<file path="src/rtl/i2s_dac_tx.sv">
// rtl/i2s_dac_tx.sv - I2S bus-master transmitter for the WM8731 DAC
// One-frame holding register in front of a left/right frame register shifted out MSB first.
module i2s_dac_tx #(
  parameter int WIDTH_DATA = 16,
  parameter int SLOT_BITS  = 32,
  parameter int HALF_DIV   = 8
) (
  input  logic                  clk_i,
  input  logic                  rst_i,
  input  logic                  enable_i,
  input  logic                  valid_i,
  output logic                  ready_o,
  input  logic [WIDTH_DATA-1:0] sample_l_i,
  input  logic [WIDTH_DATA-1:0] sample_r_i,
  output logic                  bclk_o,
  output logic                  daclrck_o,
  output logic                  dacdat_o,
  output logic                  underrun_o
);

  localparam int DIV_W = (HALF_DIV > 1) ? $clog2(HALF_DIV) : 1;
  localparam int P_W   = $clog2(SLOT_BITS);

  localparam logic [DIV_W-1:0] DIV_LAST   = DIV_W'(HALF_DIV - 1);
  localparam logic [P_W-1:0]   P_LAST     = P_W'(SLOT_BITS - 1);
  localparam logic [P_W:0]     P_DATA_END = (P_W+1)'(WIDTH_DATA);

  localparam logic [1:0] ST_IDLE  = 2'd0;
  localparam logic [1:0] ST_LEFT  = 2'd1;
  localparam logic [1:0] ST_RIGHT = 2'd2;

  logic [1:0]            state;
  logic [DIV_W-1:0]      div_cnt;
  logic [P_W-1:0]        p_cnt;
  logic                  first_fall;
  logic                  hold_full;
  logic [WIDTH_DATA-1:0] hold_l;
  logic [WIDTH_DATA-1:0] hold_r;
  logic [WIDTH_DATA-1:0] frame_l;
  logic [WIDTH_DATA-1:0] frame_r;

  logic                  accept;
  logic                  fall;
  logic                  left_start;
  logic                  slot_end;
  logic                  dat_next;
  logic [P_W-1:0]        p_inc;
  logic [WIDTH_DATA-1:0] slot_word;
  logic [WIDTH_DATA-1:0] word_sh;

  assign ready_o = ~hold_full;
  assign accept  = valid_i & ~hold_full;
  assign fall    = (state != ST_IDLE) && (div_cnt == DIV_LAST) && bclk_o;

  // The first fall after leaving IDLE is forced to behave as a left-start.
  assign left_start = fall && (first_fall || ((state == ST_RIGHT) && (p_cnt == P_LAST)));
  assign slot_end   = fall && !left_start && (p_cnt == P_LAST);
  assign p_inc      = p_cnt + 1'b1;

  // Bit for position p is word[WIDTH_DATA-p]; shifting by p-1 brings it to the MSB.
  always_comb begin
    slot_word = (state == ST_RIGHT) ? frame_r : frame_l;
    word_sh   = slot_word << p_cnt;
    dat_next  = ({1'b0, p_inc} <= P_DATA_END) && word_sh[WIDTH_DATA-1];
  end

  always_ff @(posedge clk_i or posedge rst_i) begin
    if (rst_i) begin
      state      <= ST_IDLE;
      div_cnt    <= '0;
      p_cnt      <= '0;
      first_fall <= 1'b0;
      bclk_o     <= 1'b0;
      daclrck_o  <= 1'b1;
      dacdat_o   <= 1'b0;
      underrun_o <= 1'b0;
      hold_full  <= 1'b0;
      hold_l     <= '0;
      hold_r     <= '0;
      frame_l    <= '0;
      frame_r    <= '0;
    end else begin
      underrun_o <= 1'b0;

      if (accept) begin
        hold_full <= 1'b1;
        hold_l    <= sample_l_i;
        hold_r    <= sample_r_i;
      end else if (left_start && enable_i && hold_full) begin
        hold_full <= 1'b0;
      end

      if (state == ST_IDLE) begin
        if (enable_i) begin
          // The enable cycle itself counts as divider phase 0.
          state      <= ST_LEFT;
          div_cnt    <= DIV_W'(1);
          p_cnt      <= '0;
          first_fall <= 1'b1;
        end
      end else begin
        if (div_cnt == DIV_LAST) begin
          div_cnt <= '0;
          bclk_o  <= ~bclk_o;
        end else begin
          div_cnt <= div_cnt + 1'b1;
        end

        if (left_start) begin
          first_fall <= 1'b0;
          p_cnt      <= '0;
          dacdat_o   <= 1'b0;
          if (!enable_i) begin
            state     <= ST_IDLE;
            daclrck_o <= 1'b1;
          end else begin
            state     <= ST_LEFT;
            daclrck_o <= 1'b0;
            if (hold_full) begin
              frame_l <= hold_l;
              frame_r <= hold_r;
            end else begin
              frame_l    <= '0;
              frame_r    <= '0;
              underrun_o <= 1'b1;
            end
          end
        end else if (slot_end) begin
          state     <= ST_RIGHT;
          daclrck_o <= 1'b1;
          p_cnt     <= '0;
          dacdat_o  <= 1'b0;
        end else if (fall) begin
          p_cnt    <= p_inc;
          dacdat_o <= dat_next;
        end
      end
    end
  end

endmodule
</file>
<file path="config.mk">
export PLATFORM = asap7
export DESIGN_NAME = i2s_dac_tx
export DESIGN_NICKNAME = d
export VERILOG_FILES = /design/src/rtl/i2s_dac_tx.sv
export SDC_FILE = /design/constraint.sdc
export NUM_CORES = 1
export LEC_CHECK = 0
export CORE_ASPECT_RATIO = 1.25
export CORE_MARGIN = 2
export CORE_UTILIZATION = 60
export CORNER = TC
export DETAILED_ROUTE_END_ITERATION = 16
export DONT_BUFFER_PORTS = 1
export PLACE_DENSITY = 0.85
export SLEW_MARGIN = 25
export SYNTH_ARGS = -nofsm -noshare
export SYNTH_HDL_FRONTEND = slang
export SYNTH_SLANG_ARGS = --single-unit
</file>
<file path="constraint.sdc">
# times in ps, capacitances in fF
create_clock -name clk_i -period 390 [get_ports clk_i]
set_input_delay 58.5 -clock clk_i [delete_from_list [all_inputs] [get_ports clk_i]]
set_output_delay 58.5 -clock clk_i [all_outputs]
set_load 1 [all_outputs]
</file>
==> out/qor.log, run 1 <==
qor: logic_synthesis.synth_top_area_cell DFFASRHQNx1_ASAP7_75t_R
qor: logic_synthesis.async_reset_ff_frac 1.00
qor: logic_synthesis.synth_seq_cells 80
qor: setup_path.path_cells AND2x4 > OR4x1 > AOI21x1 > NAND2x2 > OR3x1 > OAI21x1
qor: global_route.first_pass_grt_wire_length 1660 microns
qor: detailed_routing.final_antenna_net_count 0
qor: floorplan.die_area 188 sq um
qor: sta.report.final.hold_viol_count 0
qor: setup_path.path_depth 6
qor: global_route.grt.total_usage 0.0660
qor: cts.clockBufferDepth 2
qor: finish.layout.area.seq 30.3 sq um
qor: power.ir_worst_vdd 0.00451 V
qor: floorplan.core-area 90.4 sq um
qor: cts.clkTransAtPathRegs 41 ps
qor: logic_synthesis.synthTopCellsByArea DFFASRHQNx1_ASAP7_75t_R, OAI21x1_ASAP7_75t_R, NAND2x1_ASAP7_75t_R
qor: floorplan.num_io_pins 41
qor: sta.slew-limit-headroom 0.460
qor: detailed_routing.vias_per_cell 6.73
qor: logic_synthesis.most_frequent_cell_after_synthesis DFFASRHQNx1_ASAP7_75t_R
qor: logic_synthesis.yosys.area.top_type_share 0.537
qor: cts.cts_inserted_buffers 9
qor: sta.totalNegativeSetupSlack 0 ps
qor: global_route.globalRoute.totalOverflow 0
qor: detailed_routing.avgRoutedWirePerCell 1.87 microns
qor: floorplan.row_cnt 39
qor: global_route.grt_busiest_layer M3
qor: setup_path.cp_data_arrival_time 406 ps
qor: floorplan.initial_core_util 0.625
qor: finish.insertedDiodeCount 0
qor: sta.finalCriticalPeriod 362 ps
qor: logic_synthesis.netlist_top_cells_count DFFASRHQNx1_ASAP7_75t_R, NAND2x1_ASAP7_75t_R, OR3x1_ASAP7_75t_R
qor: finish.multiInputGateArea 23.4 sq um
qor: logic_synthesis.syn_std_cell_area 56.5 sq um
qor: sta.grt_setup_unrepaired false
qor: logic_synthesis.seq_area_frac_synth 0.537
qor: setup_path.rrSetupSlack 28 ps
qor: setup_path.r2r_start state[1]
qor: floorplan.die_w 12.7 microns
qor: finish.post_route_cells_drive_above_1_share 0.261
qor: setup_path.critical-path-slowest-cell DFFASRHQNx1_ASAP7_75t_R
qor: logic_synthesis.synth_warnings 1
qor: global_route.grt.m4_usage 0.0267
qor: setup_path.worstReg2RegEnd frame_r[12]
qor: detailed_routing.dr_total_vias 3,669
qor: cts.tritoncts_num_sinks 80
qor: floorplan.die_h 14.8 microns
qor: setup_path.critPathTopFamily simple AND/OR/NAND/NOR gates
qor: cts.h_tree_depth 3
qor: flow_run.max-cap-violations 0
qor: logic_synthesis.synth_cells 347
qor: logic_synthesis.syn_area_per_cell 0.163 sq um
qor: setup_path.timing.setup.critical_path_class reg -> reg
qor: global_route.grt_use_m3 0.136
qor: sta.timing.clock.skew 6.80 ps
qor: sta.max_freq 2760 MHz
qor: power.power_density 14,200 nW/um^2
qor: setup_path.critPathBufInv 0
qor: setup_path.max_stage_delay 93 ps
qor: setup_path.rr_worst_depth 6
qor: global_route.grtUsagem2 0.129
qor: power.post-layout-total-power 0.932 mW
qor: cts.root_buffer_cell BUFx2_ASAP7_75t_R
qor: cts.setup_bufs_post_cts 0
qor: detailed_routing.dr.first_iter.drc_count 138
qor: sta.maxSlewViolCount 0
qor: sta.setup_viol 0
qor: global_route.grt_pass1_vias 3,535
qor: min_path.min_delay_worst_endpoint hold_l[11]
qor: cts.worstSkewPairLatency 67 ps
qor: global_route.grt_start_max_net_pins 65
qor: power.leakage 44.0 nW
qor: place.place.gp.congestion 0.580
qor: cts.cts_tree done
qor: sta.post-route-period-util 0.928
qor: finish.count_of_nets_after_finishing 498
qor: place.buffer_ports.inserted 0
qor: place.place.detailed.hpwl 712 microns
qor: logic_synthesis.dominantRegCellSynth DFFASRHQNx1_ASAP7_75t_R
qor: status.status finished, final reports clean
qor: min_path.hold_path_class in -> reg
qor: setup_path.worstPathRequired 434 ps
qor: logic_synthesis.cell_variety_after_synth 31
qor: finish.num-fill-cells 406
qor: setup_path.critPathCaptureType flip-flop
qor: min_path.timing.hold.worst.start sample_l_i[11]
qor: detailed_routing.detailedRoute.firstPassIterationCount 4
qor: detailed_routing.postRouteWirelength 1020 microns
qor: setup_path.setup.worst_path.start_class flip-flop
qor: detailed_routing.remaining_drc_errors 0
qor: sta.tightest_slew 173 ps
qor: min_path.hold_depth 2
qor: finish.areaGrowthSynthToFinish 16.1%
qor: setup_path.critical_path_peak_fanout 33
[cell usage in the layout (no fill, tap or decap)]
cell	netlist	final
DFFASRHQNx1_ASAP7_75t_R	80	80
TIEHIx1_ASAP7_75t_R	1	80
BUFx2_ASAP7_75t_R	14	51
NAND2x1_ASAP7_75t_R	45	45
OR3x1_ASAP7_75t_R	40	40
OAI21x1_ASAP7_75t_R	39	39
OA21x2_ASAP7_75t_R	37	37
AND3x1_ASAP7_75t_R	14	14
AO21x1_ASAP7_75t_R	13	13
INVx1_ASAP7_75t_R	12	11
AND2x2_ASAP7_75t_R	8	8
AOI211x1_ASAP7_75t_R	6	6
BUFx3_ASAP7_75t_R	4	6
BUFx10_ASAP7_75t_R	0	4
NOR2x1_ASAP7_75t_R	3	3
OR2x2_ASAP7_75t_R	3	3
XNOR2x2_ASAP7_75t_R	3	3
AND4x1_ASAP7_75t_R	3	3
AND2x4_ASAP7_75t_R	2	2
OR4x1_ASAP7_75t_R	2	2
AOI21x1_ASAP7_75t_R	2	2
AOI221x1_ASAP7_75t_R	2	2
BUFx6f_ASAP7_75t_R	5	2
OR5x1_ASAP7_75t_R	1	1
AO22x1_ASAP7_75t_R	1	1
NOR2x2_ASAP7_75t_R	1	1
NAND2x2_ASAP7_75t_R	1	1
AO221x1_ASAP7_75t_R	1	1
OA211x2_ASAP7_75t_R	1	1
AND5x1_ASAP7_75t_R	1	1
AO32x1_ASAP7_75t_R	1	1
INVx2_ASAP7_75t_R	0	1
INVx4_ASAP7_75t_R	0	1
INVx5_ASAP7_75t_R	0	1
[final cells by class]
type                       instances  share of cell area
tie                               80              0.0534
tap                               78              0.0347
clock buffer                      14              0.0236
clock inverter                     2             0.00289
multi-input combinational        230               0.356
inverter                          12             0.00823
timing repair buffer              49              0.0581
sequential                        80               0.463
[routing by layer]
metal	routed length [microns]	part of all wire
M2	324	0.32
M3	545	0.53
M4	91	0.089
M5	54	0.053
M6	0	0
M7	3	0.0029
[state kept, by name, indices dropped and copies added, names as in the netlist, 2 cells and up]
| signal | count |
|---|---|
| frame_r | 16 |
| frame_l | 16 |
| state | 2 |
| p_cnt | 5 |
| hold_l | 16 |
| div_cnt | 3 |
| hold_r | 16 |
[per-stage QoR]
step | setup WS [ps] | hold WS [ps] | instances | utilization | cell area, sq um
after floorplan | 25.8 | 53.5 | 426 | - | 59.9
final | 28.1 | 6.04 | 545 | 0.725 | 65.5
after global routing | 26.2 | -0.321 | 545 | 0.725 | 65.5
after detailed placement | 45.4 | 56.7 | 488 | 0.673 | 60.8
after global placement | 53.8 | 56.5 | 488 | 0.673 | 60.8
after CTS | 40.4 | 3.43 | 540 | 0.721 | 65.2
[report_power, final]
| group | internal, mW | switching [mW] | total [mW] |
|---|---|---|---|
| Combinational | 0.162 | 0.150 | 0.311 |
| Clock | 0.0712 | 0.0830 | 0.154 |
| Sequential | 0.380 | 0.0870 | 0.467 |
[how the worst max path moves through the flow]
| stage | from | to | slack, ps |
|---|---|---|---|
| final | state[1] | frame_r[12] | 28 |
| after detailed placement | state[1] | frame_l[4] | 45 |
| after CTS | state[1] | frame_l[14] | 40 |
| after floorplan | rst_i | daclrck_o | 26 |
| after global placement | state[1] | frame_l[14] | 54 |
| after global routing | state[1] | frame_r[12] | 26 |
[cell families (layout without fill, tap and decap cells)]
family          count (synthesis)  count (layout)  share of synthesized area
simple gates                  124             124                      0.199
compound gates                103             103                      0.207
flops                          80              80                      0.537
buf+inv                        36              77                     0.0485
xor+xnor                        3               3                    0.00852
other cells                     1              80                   0.000775
[what timing repair did]
| item | CTS | global route |
|---|---|---|
| endpoints found under the hold margin | 43 | 5 |
| hold buffers | 36 | 5 |
| gates resized for setup | 0 | 0 |
No activity file was read; power rests on OpenSTA's default activity.
==> inputs of run 2 (changes only) <==
Settings changed: CORE_UTILIZATION 60 to 35, PLACE_DENSITY 0.85 to default, PLACE_DENSITY_LB_ADDON from default to 0.05.
==> run 2 against run 1 <==
- worst hold slack improved by 2.5 ps
- critical path depth did not move
- wire length rose by 10%
- highest routed layer is now M5
- die area rose by 49%
- register-to-register slack improved by 20 ps
- largest cell class unchanged
==> out/qor.log, run 2 (synthesis results as in run 1) <==
qor: detailed_routing.detailedRoute.firstPassIterationCount 5 [+1]
qor: sta.layout_setup_ws 47.6 ps [+19.5 ps]
qor: cts.clockBufferDepth 2 [unchanged]
qor: setup_path.path_depth 6 [unchanged]
qor: finish.num-fill-cells 822 [+100%]
qor: floorplan.die_area 280 sq um [+49%]
qor: sta.report.final.hold_viol_count 0 [unchanged]
qor: finish.areaGrowthSynthToFinish 17.4%
qor: sta.setup_viol 0 [unchanged]
qor: cts.h_tree_depth 3 [unchanged]
qor: floorplan.initial_core_util 0.356 [-0.268]
qor: finish.layout.cell_area.non_filler 66.3 sq um [+1.1%]
qor: sta.finalCriticalPeriod 342 ps [-19.5 ps]
qor: min_path.hold_path_class in -> reg
qor: cts.tritoncts_num_sinks 80 [unchanged]
qor: finish.final_core_util 0.418 [-0.307]
qor: detailed_routing.avgRoutedWirePerCell 1.97 microns [+5.6%]
qor: setup_path.rrSetupSlack 48 ps [+20 ps]
qor: place.place.gp.congestion 0.533 [-8.1%]
qor: global_route.grt.total_usage 0.0511 [-0.0149]
qor: detailed_routing.dr.first_iter.drc_count 111 [-20%]
qor: setup_path.timing.setup.critical_path_class reg -> reg
qor: cts.cts_tree done
qor: power.leakage 44.5 nW [+1.1%]
qor: floorplan.die_w 15.4 microns [+21%]
qor: setup_path.max_stage_delay 78 ps [-15 ps]
qor: place.worst_setup_slack_post_dpl 51.2 ps [+5.79 ps]
qor: setup_path.rr_worst_depth 6 [unchanged]
qor: finish.insertedDiodeCount 0 [unchanged]
qor: cts.postCtsResizedCells 0 [unchanged]
qor: detailed_routing.remaining_drc_errors 0 [unchanged]
qor: sta.tightest_slew 130 ps [-43.2 ps]
qor: flow_run.max-cap-violations 0 [unchanged]
qor: setup_path.critical-path-slowest-cell DFFASRHQNx1_ASAP7_75t_R
qor: setup_path.startpoint div_cnt[0]
qor: status.status finished, final reports clean
qor: setup_path.path_cells OR2x2 > OR4x1 > AOI21x1 > NAND2x2 > OR3x1 > OAI21x1
qor: global_route.globalRoute.totalOverflow 0 [unchanged]
qor: power.ir_worst_vdd 0.00540 V [+20%]
qor: cts.cts_inserted_buffers 9 [unchanged]
qor: detailed_routing.postRouteWirelength 1120 microns [+10%]
qor: finish.post_route_cells_drive_above_1_share 0.256 [-0.00478]
qor: global_route.grt_use_m3 0.101 [-0.0358]
qor: power.power_density 14,200 nW/um^2 [about the same]
qor: place.buffer_ports.inserted 0 [unchanged]
qor: detailed_routing.final_antenna_net_count 0 [unchanged]
qor: sta.max_freq 2920 MHz [+5.7%]
qor: global_route.grt_start_max_net_pins 55 [-15%]
qor: cts.clkTransAtPathRegs 24 ps [-17 ps]
qor: global_route.grt_pass1_vias 3,414 [-3.4%]
qor: finish.count_of_nets_after_finishing 496 [-0.40%]
qor: setup_path.critPathCaptureType flip-flop
qor: place.place.detailed.hpwl 782 microns [+9.9%]
qor: detailed_routing.vias_per_cell 6.21 [-7.7%]
qor: setup_path.worstPathRequired 434 ps [about the same]
qor: global_route.first_pass_grt_wire_length 1790 microns [+8.0%]
qor: floorplan.row_cnt 52 [+33%]
qor: sta.slew-limit-headroom 0.595 [+0.135]
qor: sta.totalNegativeSetupSlack 0 ps [unchanged]
qor: setup_path.critPathTopFamily simple AND/OR/NAND/NOR gates
qor: setup_path.worstReg2RegEnd frame_r[12]
qor: detailed_routing.dr_total_vias 3,528 [-3.8%]
qor: cts.setup_bufs_post_cts 0 [unchanged]
qor: cts.root_buffer_cell BUFx4_ASAP7_75t_R
qor: setup_path.r2r_start div_cnt[0]
qor: sta.grt_setup_unrepaired false
qor: sta.maxSlewViolCount 0 [unchanged]
qor: place.postPlaceCellArea 61.9 sq um [+1.8%]
qor: sta.post-route-period-util 0.878 [-0.0500]
qor: floorplan.core-area 158 sq um [+75%]
qor: setup_path.setup.worst_path.start_class flip-flop
qor: power.post-layout-total-power 0.943 mW [+1.1%]
qor: cts.worstSkewPairLatency 65 ps [-2 ps]
qor: setup_path.cp_data_arrival_time 386 ps [-20 ps]
qor: sta.timing.clock.skew 4.46 ps [-2.35 ps]
qor: global_route.grt.m4_usage 0.0172 [-0.00947]
qor: setup_path.critical_path_peak_fanout 33 [unchanged]
qor: finish.layout.cells.most_common_list DFFASRHQNx1_ASAP7_75t_R, TIEHIx1_ASAP7_75t_R, NAND2x1_ASAP7_75t_R, OR3x1_ASAP7_75t_R, OAI21x1_ASAP7_75t_R
qor: setup_path.critPathBufInv 0 [unchanged]
qor: setup_path.worst_setup_path_endpoint frame_r[12]
qor: global_route.grt_busiest_layer M2
qor: floorplan.die_h 18.2 microns [+23%]
qor: floorplan.num_io_pins 41 [unchanged]
qor: global_route.grtUsagem2 0.112 [-0.0168]
[run 2: timing repair]
| action | in CTS | in global routing |
|---|---|---|
| hold buffers | 35 | 0 |
| endpoints found under the hold margin | 44 | 0 |
| endpoints found under the setup margin | 0 | 0 |
[run 2: layout make-up]
cell class                      instances  area [sq um]  share of cell area
Tap cell                              104          3.03              0.0458
Timing Repair Buffer                   47          3.72              0.0561
Multi-Input combinational cell        230          23.4               0.352
Tie cell                               80          3.50              0.0528
Clock buffer                           12          1.53              0.0231
Inverter                               12         0.539             0.00814
Clock inverter                          3         0.262             0.00396
Sequential cell                        80          30.3               0.458
[run 2: stage by stage]
step                      std cells  hold WS [ps]
final                           568          8.53
after global routing            568          4.16
after CTS                       568          5.17
after detailed placement        518          57.0
after global placement          518          56.6
after floorplan                 426          53.5
[run 2: worst min path at each step]
stage / from / to / slack [ps] / cells past startpoint
floorplan: frame_r[15] / frame_r[15] / 53 / 1
global placement: frame_l[7] / frame_l[7] / 57 / 1
detailed placement: frame_r[5] / frame_r[5] / 57 / 1
CTS: enable_i / p_cnt[3] / 5 / 2
global route: enable_i / p_cnt[3] / 4 / 2
finish: enable_i / p_cnt[3] / 9 / 2
[run 2: routing by layer]
metal	wire, microns	part of all wire	vias up
M4	62	0.055	38
M1	-	-	1341
M3	554	0.49	124
M6	0	0	0
M2	457	0.41	2025
M5	46	0.041	0
M7	0	0	-
[run 2: power breakdown]
group	internal (mW)	switching (mW)	total, mW
Sequential	0.381	0.0826	0.464
Clock	0.0775	0.0853	0.163
Combinational	0.164	0.152	0.316
Total	0.623	0.320	0.943
==> inputs of run 3 (changes only) <==
==> constraint.sdc (replaced) <==
# times in ps, capacitances in fF
create_clock -name clk_i -period 390 [get_ports clk_i]
set_input_delay 78 -clock clk_i [delete_from_list [all_inputs] [get_ports clk_i]]
set_output_delay 78 -clock clk_i [all_outputs]
set_load 1 [all_outputs]
==> run 3 against run 2 <==
- final area shrank 4.1%
- non-clock buffer count shrank 36
- first-iteration DRC count shrank 50%
- sequential power is essentially flat
- die area is the same
- critical path depth is the same
- worst hold slack gained 5.9 ps
==> out/qor.log, run 3 (synthesis results as in run 1) <==
qor: finish.post_route_cells_drive_above_1_share 0.196 [-0.0607]
qor: finish.insertedDiodeCount 0 [unchanged]
qor: power.switching_fraction 0.337 [-0.00282]
qor: cts.cts_inserted_buffers 9 [unchanged]
qor: detailed_routing.detailedRoute.firstPassIterationCount 4 [-1]
qor: floorplan.initial_core_util 0.356 [unchanged]
qor: cts.h_tree_depth 3 [unchanged]
qor: sta.report.final.hold_viol_count 0 [unchanged]
qor: place.place.gp.congestion 0.532 [-0.26%]
qor: detailed_routing.avgRoutedWirePerCell 2.05 microns [+3.7%]
qor: place.place.detailed.hpwl 772 microns [-1.2%]
qor: detailed_routing.dr_total_vias 3,378 [-4.3%]
qor: sta.setup_viol 0 [unchanged]
qor: flow_run.max-cap-violations 0 [unchanged]
qor: floorplan.row_cnt 52 [unchanged]
qor: power.post-layout-total-power 0.926 mW [-1.7%]
qor: global_route.grt_start_max_net_pins 55 [unchanged]
qor: setup_path.cp_data_arrival_time 390 ps [+4 ps]
qor: setup_path.startpoint div_cnt[0]
qor: min_path.timing.hold.worst.start enable_i
qor: sta.max_freq 2890 MHz [-1.2%]
qor: status.status finished, final reports clean
qor: finish.areaGrowthSynthToFinish 12.6%
qor: setup_path.r2r_start div_cnt[0]
qor: place.buffer_ports.inserted 0 [unchanged]
qor: power.share_clk_of_total_power 0.168 [-0.005]
qor: cts.root_buffer_cell BUFx4_ASAP7_75t_R
qor: power.ir_worst_vdd 0.00593 V [+9.8%]
qor: setup_path.worstPathRequired 433 ps [about the same]
qor: floorplan.core-area 158 sq um [unchanged]
qor: power.cell_internal_pwr 0.615 mW [-1.3%]
qor: sta.maxSlewViolCount 0 [unchanged]
qor: sta.timing.clock.skew 3.90 ps [-0.555 ps]
qor: power.power_density 14,600 nW/um^2 [+2.4%]
qor: floorplan.die_area 280 sq um [unchanged]
qor: detailed_routing.remaining_drc_errors 0 [unchanged]
qor: cts.clkTransAtPathRegs 24 ps [about the same]
qor: global_route.grt_pass1_vias 3,223 [-5.6%]
qor: detailed_routing.dr.first_iter.drc_count 56 [-50%]
qor: power.combinationalPowerShare 0.332 [-0.003]
qor: cts.clockBufferDepth 2 [unchanged]
qor: sta.holdWs 14.5 ps [+5.95 ps]
qor: sta.slew-limit-headroom 0.574 [-0.0213]
qor: power.power.share.sequential 0.500 [+0.008]
qor: detailed_routing.postRouteWirelength 1090 microns [-2.7%]
qor: detailed_routing.final_antenna_net_count 0 [unchanged]
qor: finish.final_core_util 0.401 [-0.0170]
qor: setup_path.worstReg2RegEnd frame_r[14]
qor: setup_path.worst_setup_path_endpoint frame_r[14]
qor: cts.cts.hold.buffers_added 0 [-100%]
qor: finish.layout.cells.most_common_list DFFASRHQNx1_ASAP7_75t_R, TIEHIx1_ASAP7_75t_R, NAND2x1_ASAP7_75t_R, OR3x1_ASAP7_75t_R, OAI21x1_ASAP7_75t_R
qor: floorplan.die_w 15.4 microns [unchanged]
qor: finish.count_of_nets_after_finishing 460 [-7.3%]
qor: setup_path.rrSetupSlack 43 ps [-4 ps]
qor: setup_path.max_stage_delay 78 ps [about the same]
qor: sta.grt_setup_unrepaired false
qor: finish.num-fill-cells 856 [+4.1%]
qor: power.leakage 41.7 nW [-6.3%]
qor: global_route.globalRoute.totalOverflow 0 [unchanged]
qor: global_route.grt.total_usage 0.0510 [-0.0000948]
qor: cts.setup_bufs_post_cts 0 [unchanged]
qor: setup_path.timing.setup.critical_path_class reg -> reg
qor: setup_path.critical-path-slowest-cell DFFASRHQNx1_ASAP7_75t_R
qor: global_route.first_pass_grt_wire_length 1760 microns [-2.0%]
qor: cts.worstSkewPairLatency 64 ps [about the same]
qor: setup_path.critPathCaptureType flip-flop
qor: setup_path.rr_worst_depth 6 [unchanged]
qor: setup_path.path_cells OR2x2 > OR4x1 > AOI21x1 > NAND2x2 > OR3x1 > OAI21x1
qor: setup_path.critical_path_peak_fanout 33 [unchanged]
qor: sta.finalCriticalPeriod 347 ps [+4.22 ps]
qor: sta.totalNegativeSetupSlack 0 ps [unchanged]
qor: min_path.hold_path_class in -> reg
qor: floorplan.die_h 18.2 microns [unchanged]
qor: detailed_routing.vias_per_cell 6.34 [+2.0%]
qor: floorplan.num_io_pins 41 [unchanged]
qor: cts.postCtsResizedCells 0 [unchanged]
qor: power.p_switching 0.312 mW [-2.5%]
qor: cts.tritoncts_num_sinks 80 [unchanged]
qor: setup_path.setup.worst_path.start_class flip-flop
qor: sta.post-route-period-util 0.889 [+0.0108]
qor: sta.tightest_slew 136 ps [+6.83 ps]
qor: cts.cts_tree done
run 3: cell count changes in the layout (fill, tap and decap cells not counted):
cell	delta
INVx3_ASAP7_75t_R	+1
BUFx3_ASAP7_75t_R	-1
INVx5_ASAP7_75t_R	-1
INVx4_ASAP7_75t_R	-1
BUFx2_ASAP7_75t_R	-33
BUFx8_ASAP7_75t_R	+3
BUFx10_ASAP7_75t_R	-3
run 3: worst min path at each step:
stage	end	slack, ps	cells after the start
floorplan	frame_r[15]	53	1
global placement	frame_r[0]	57	1
detailed placement	frame_r[0]	57	1
CTS	underrun_o	11	1
global route	underrun_o	7	1
finish	underrun_o	14	1
run 3: worst max-delay path: cells and delay by family, from the launching register on:
kind	cells	cell delay [ps]
and+or+nand+nor	4	181
DFF	1	78
AOI/OAI and AO/OA	2	46
run 3: final cells by class:
type                       instances  area, sq um  share of cell area
clock buffer                      14         1.59              0.0250
tap                              104         3.03              0.0477
multi-input combinational        230         23.4               0.367
tie                               80         3.50              0.0550
clock inverter                     2        0.146             0.00229
sequential                        80         30.3               0.477
timing repair buffer              11         1.08              0.0170
inverter                          12        0.539             0.00849
run 3: metrics by stage:
stage | area, sq um | setup slack [ps] | std cells
2_1_floorplan | 59.9 | 6.32 | 426
3_3_place_gp | 61.8 | 54.5 | 517
3_5_place_dp | 61.8 | 49.4 | 517
4_1_cts | 63.6 | 48.8 | 533
5_1_grt | 63.6 | 30.4 | 533
6_report | 63.6 | 43.4 | 533
run 3: per-layer routing:
metal | wire [microns] | vias to the layer above | track usage
M7 | 0 | - | 0
M6 | 0 | 0 | 0
M5 | 54 | 0 | 0.0244
M4 | 66 | 41 | 0.0186
M3 | 528 | 107 | 0.0948
M2 | 441 | 1960 | 0.113
M1 | - | 1270 | -
run 3: power groups by stage:
stage	clock network [mW]	logic, mW	registers (mW)
floorplan	0	0.290	0.459
global placement	0	0.308	0.474
detailed placement	0	0.311	0.473
CTS	0.160	0.311	0.466
global route	0.167	0.328	0.472
finish	0.155	0.308	0.463
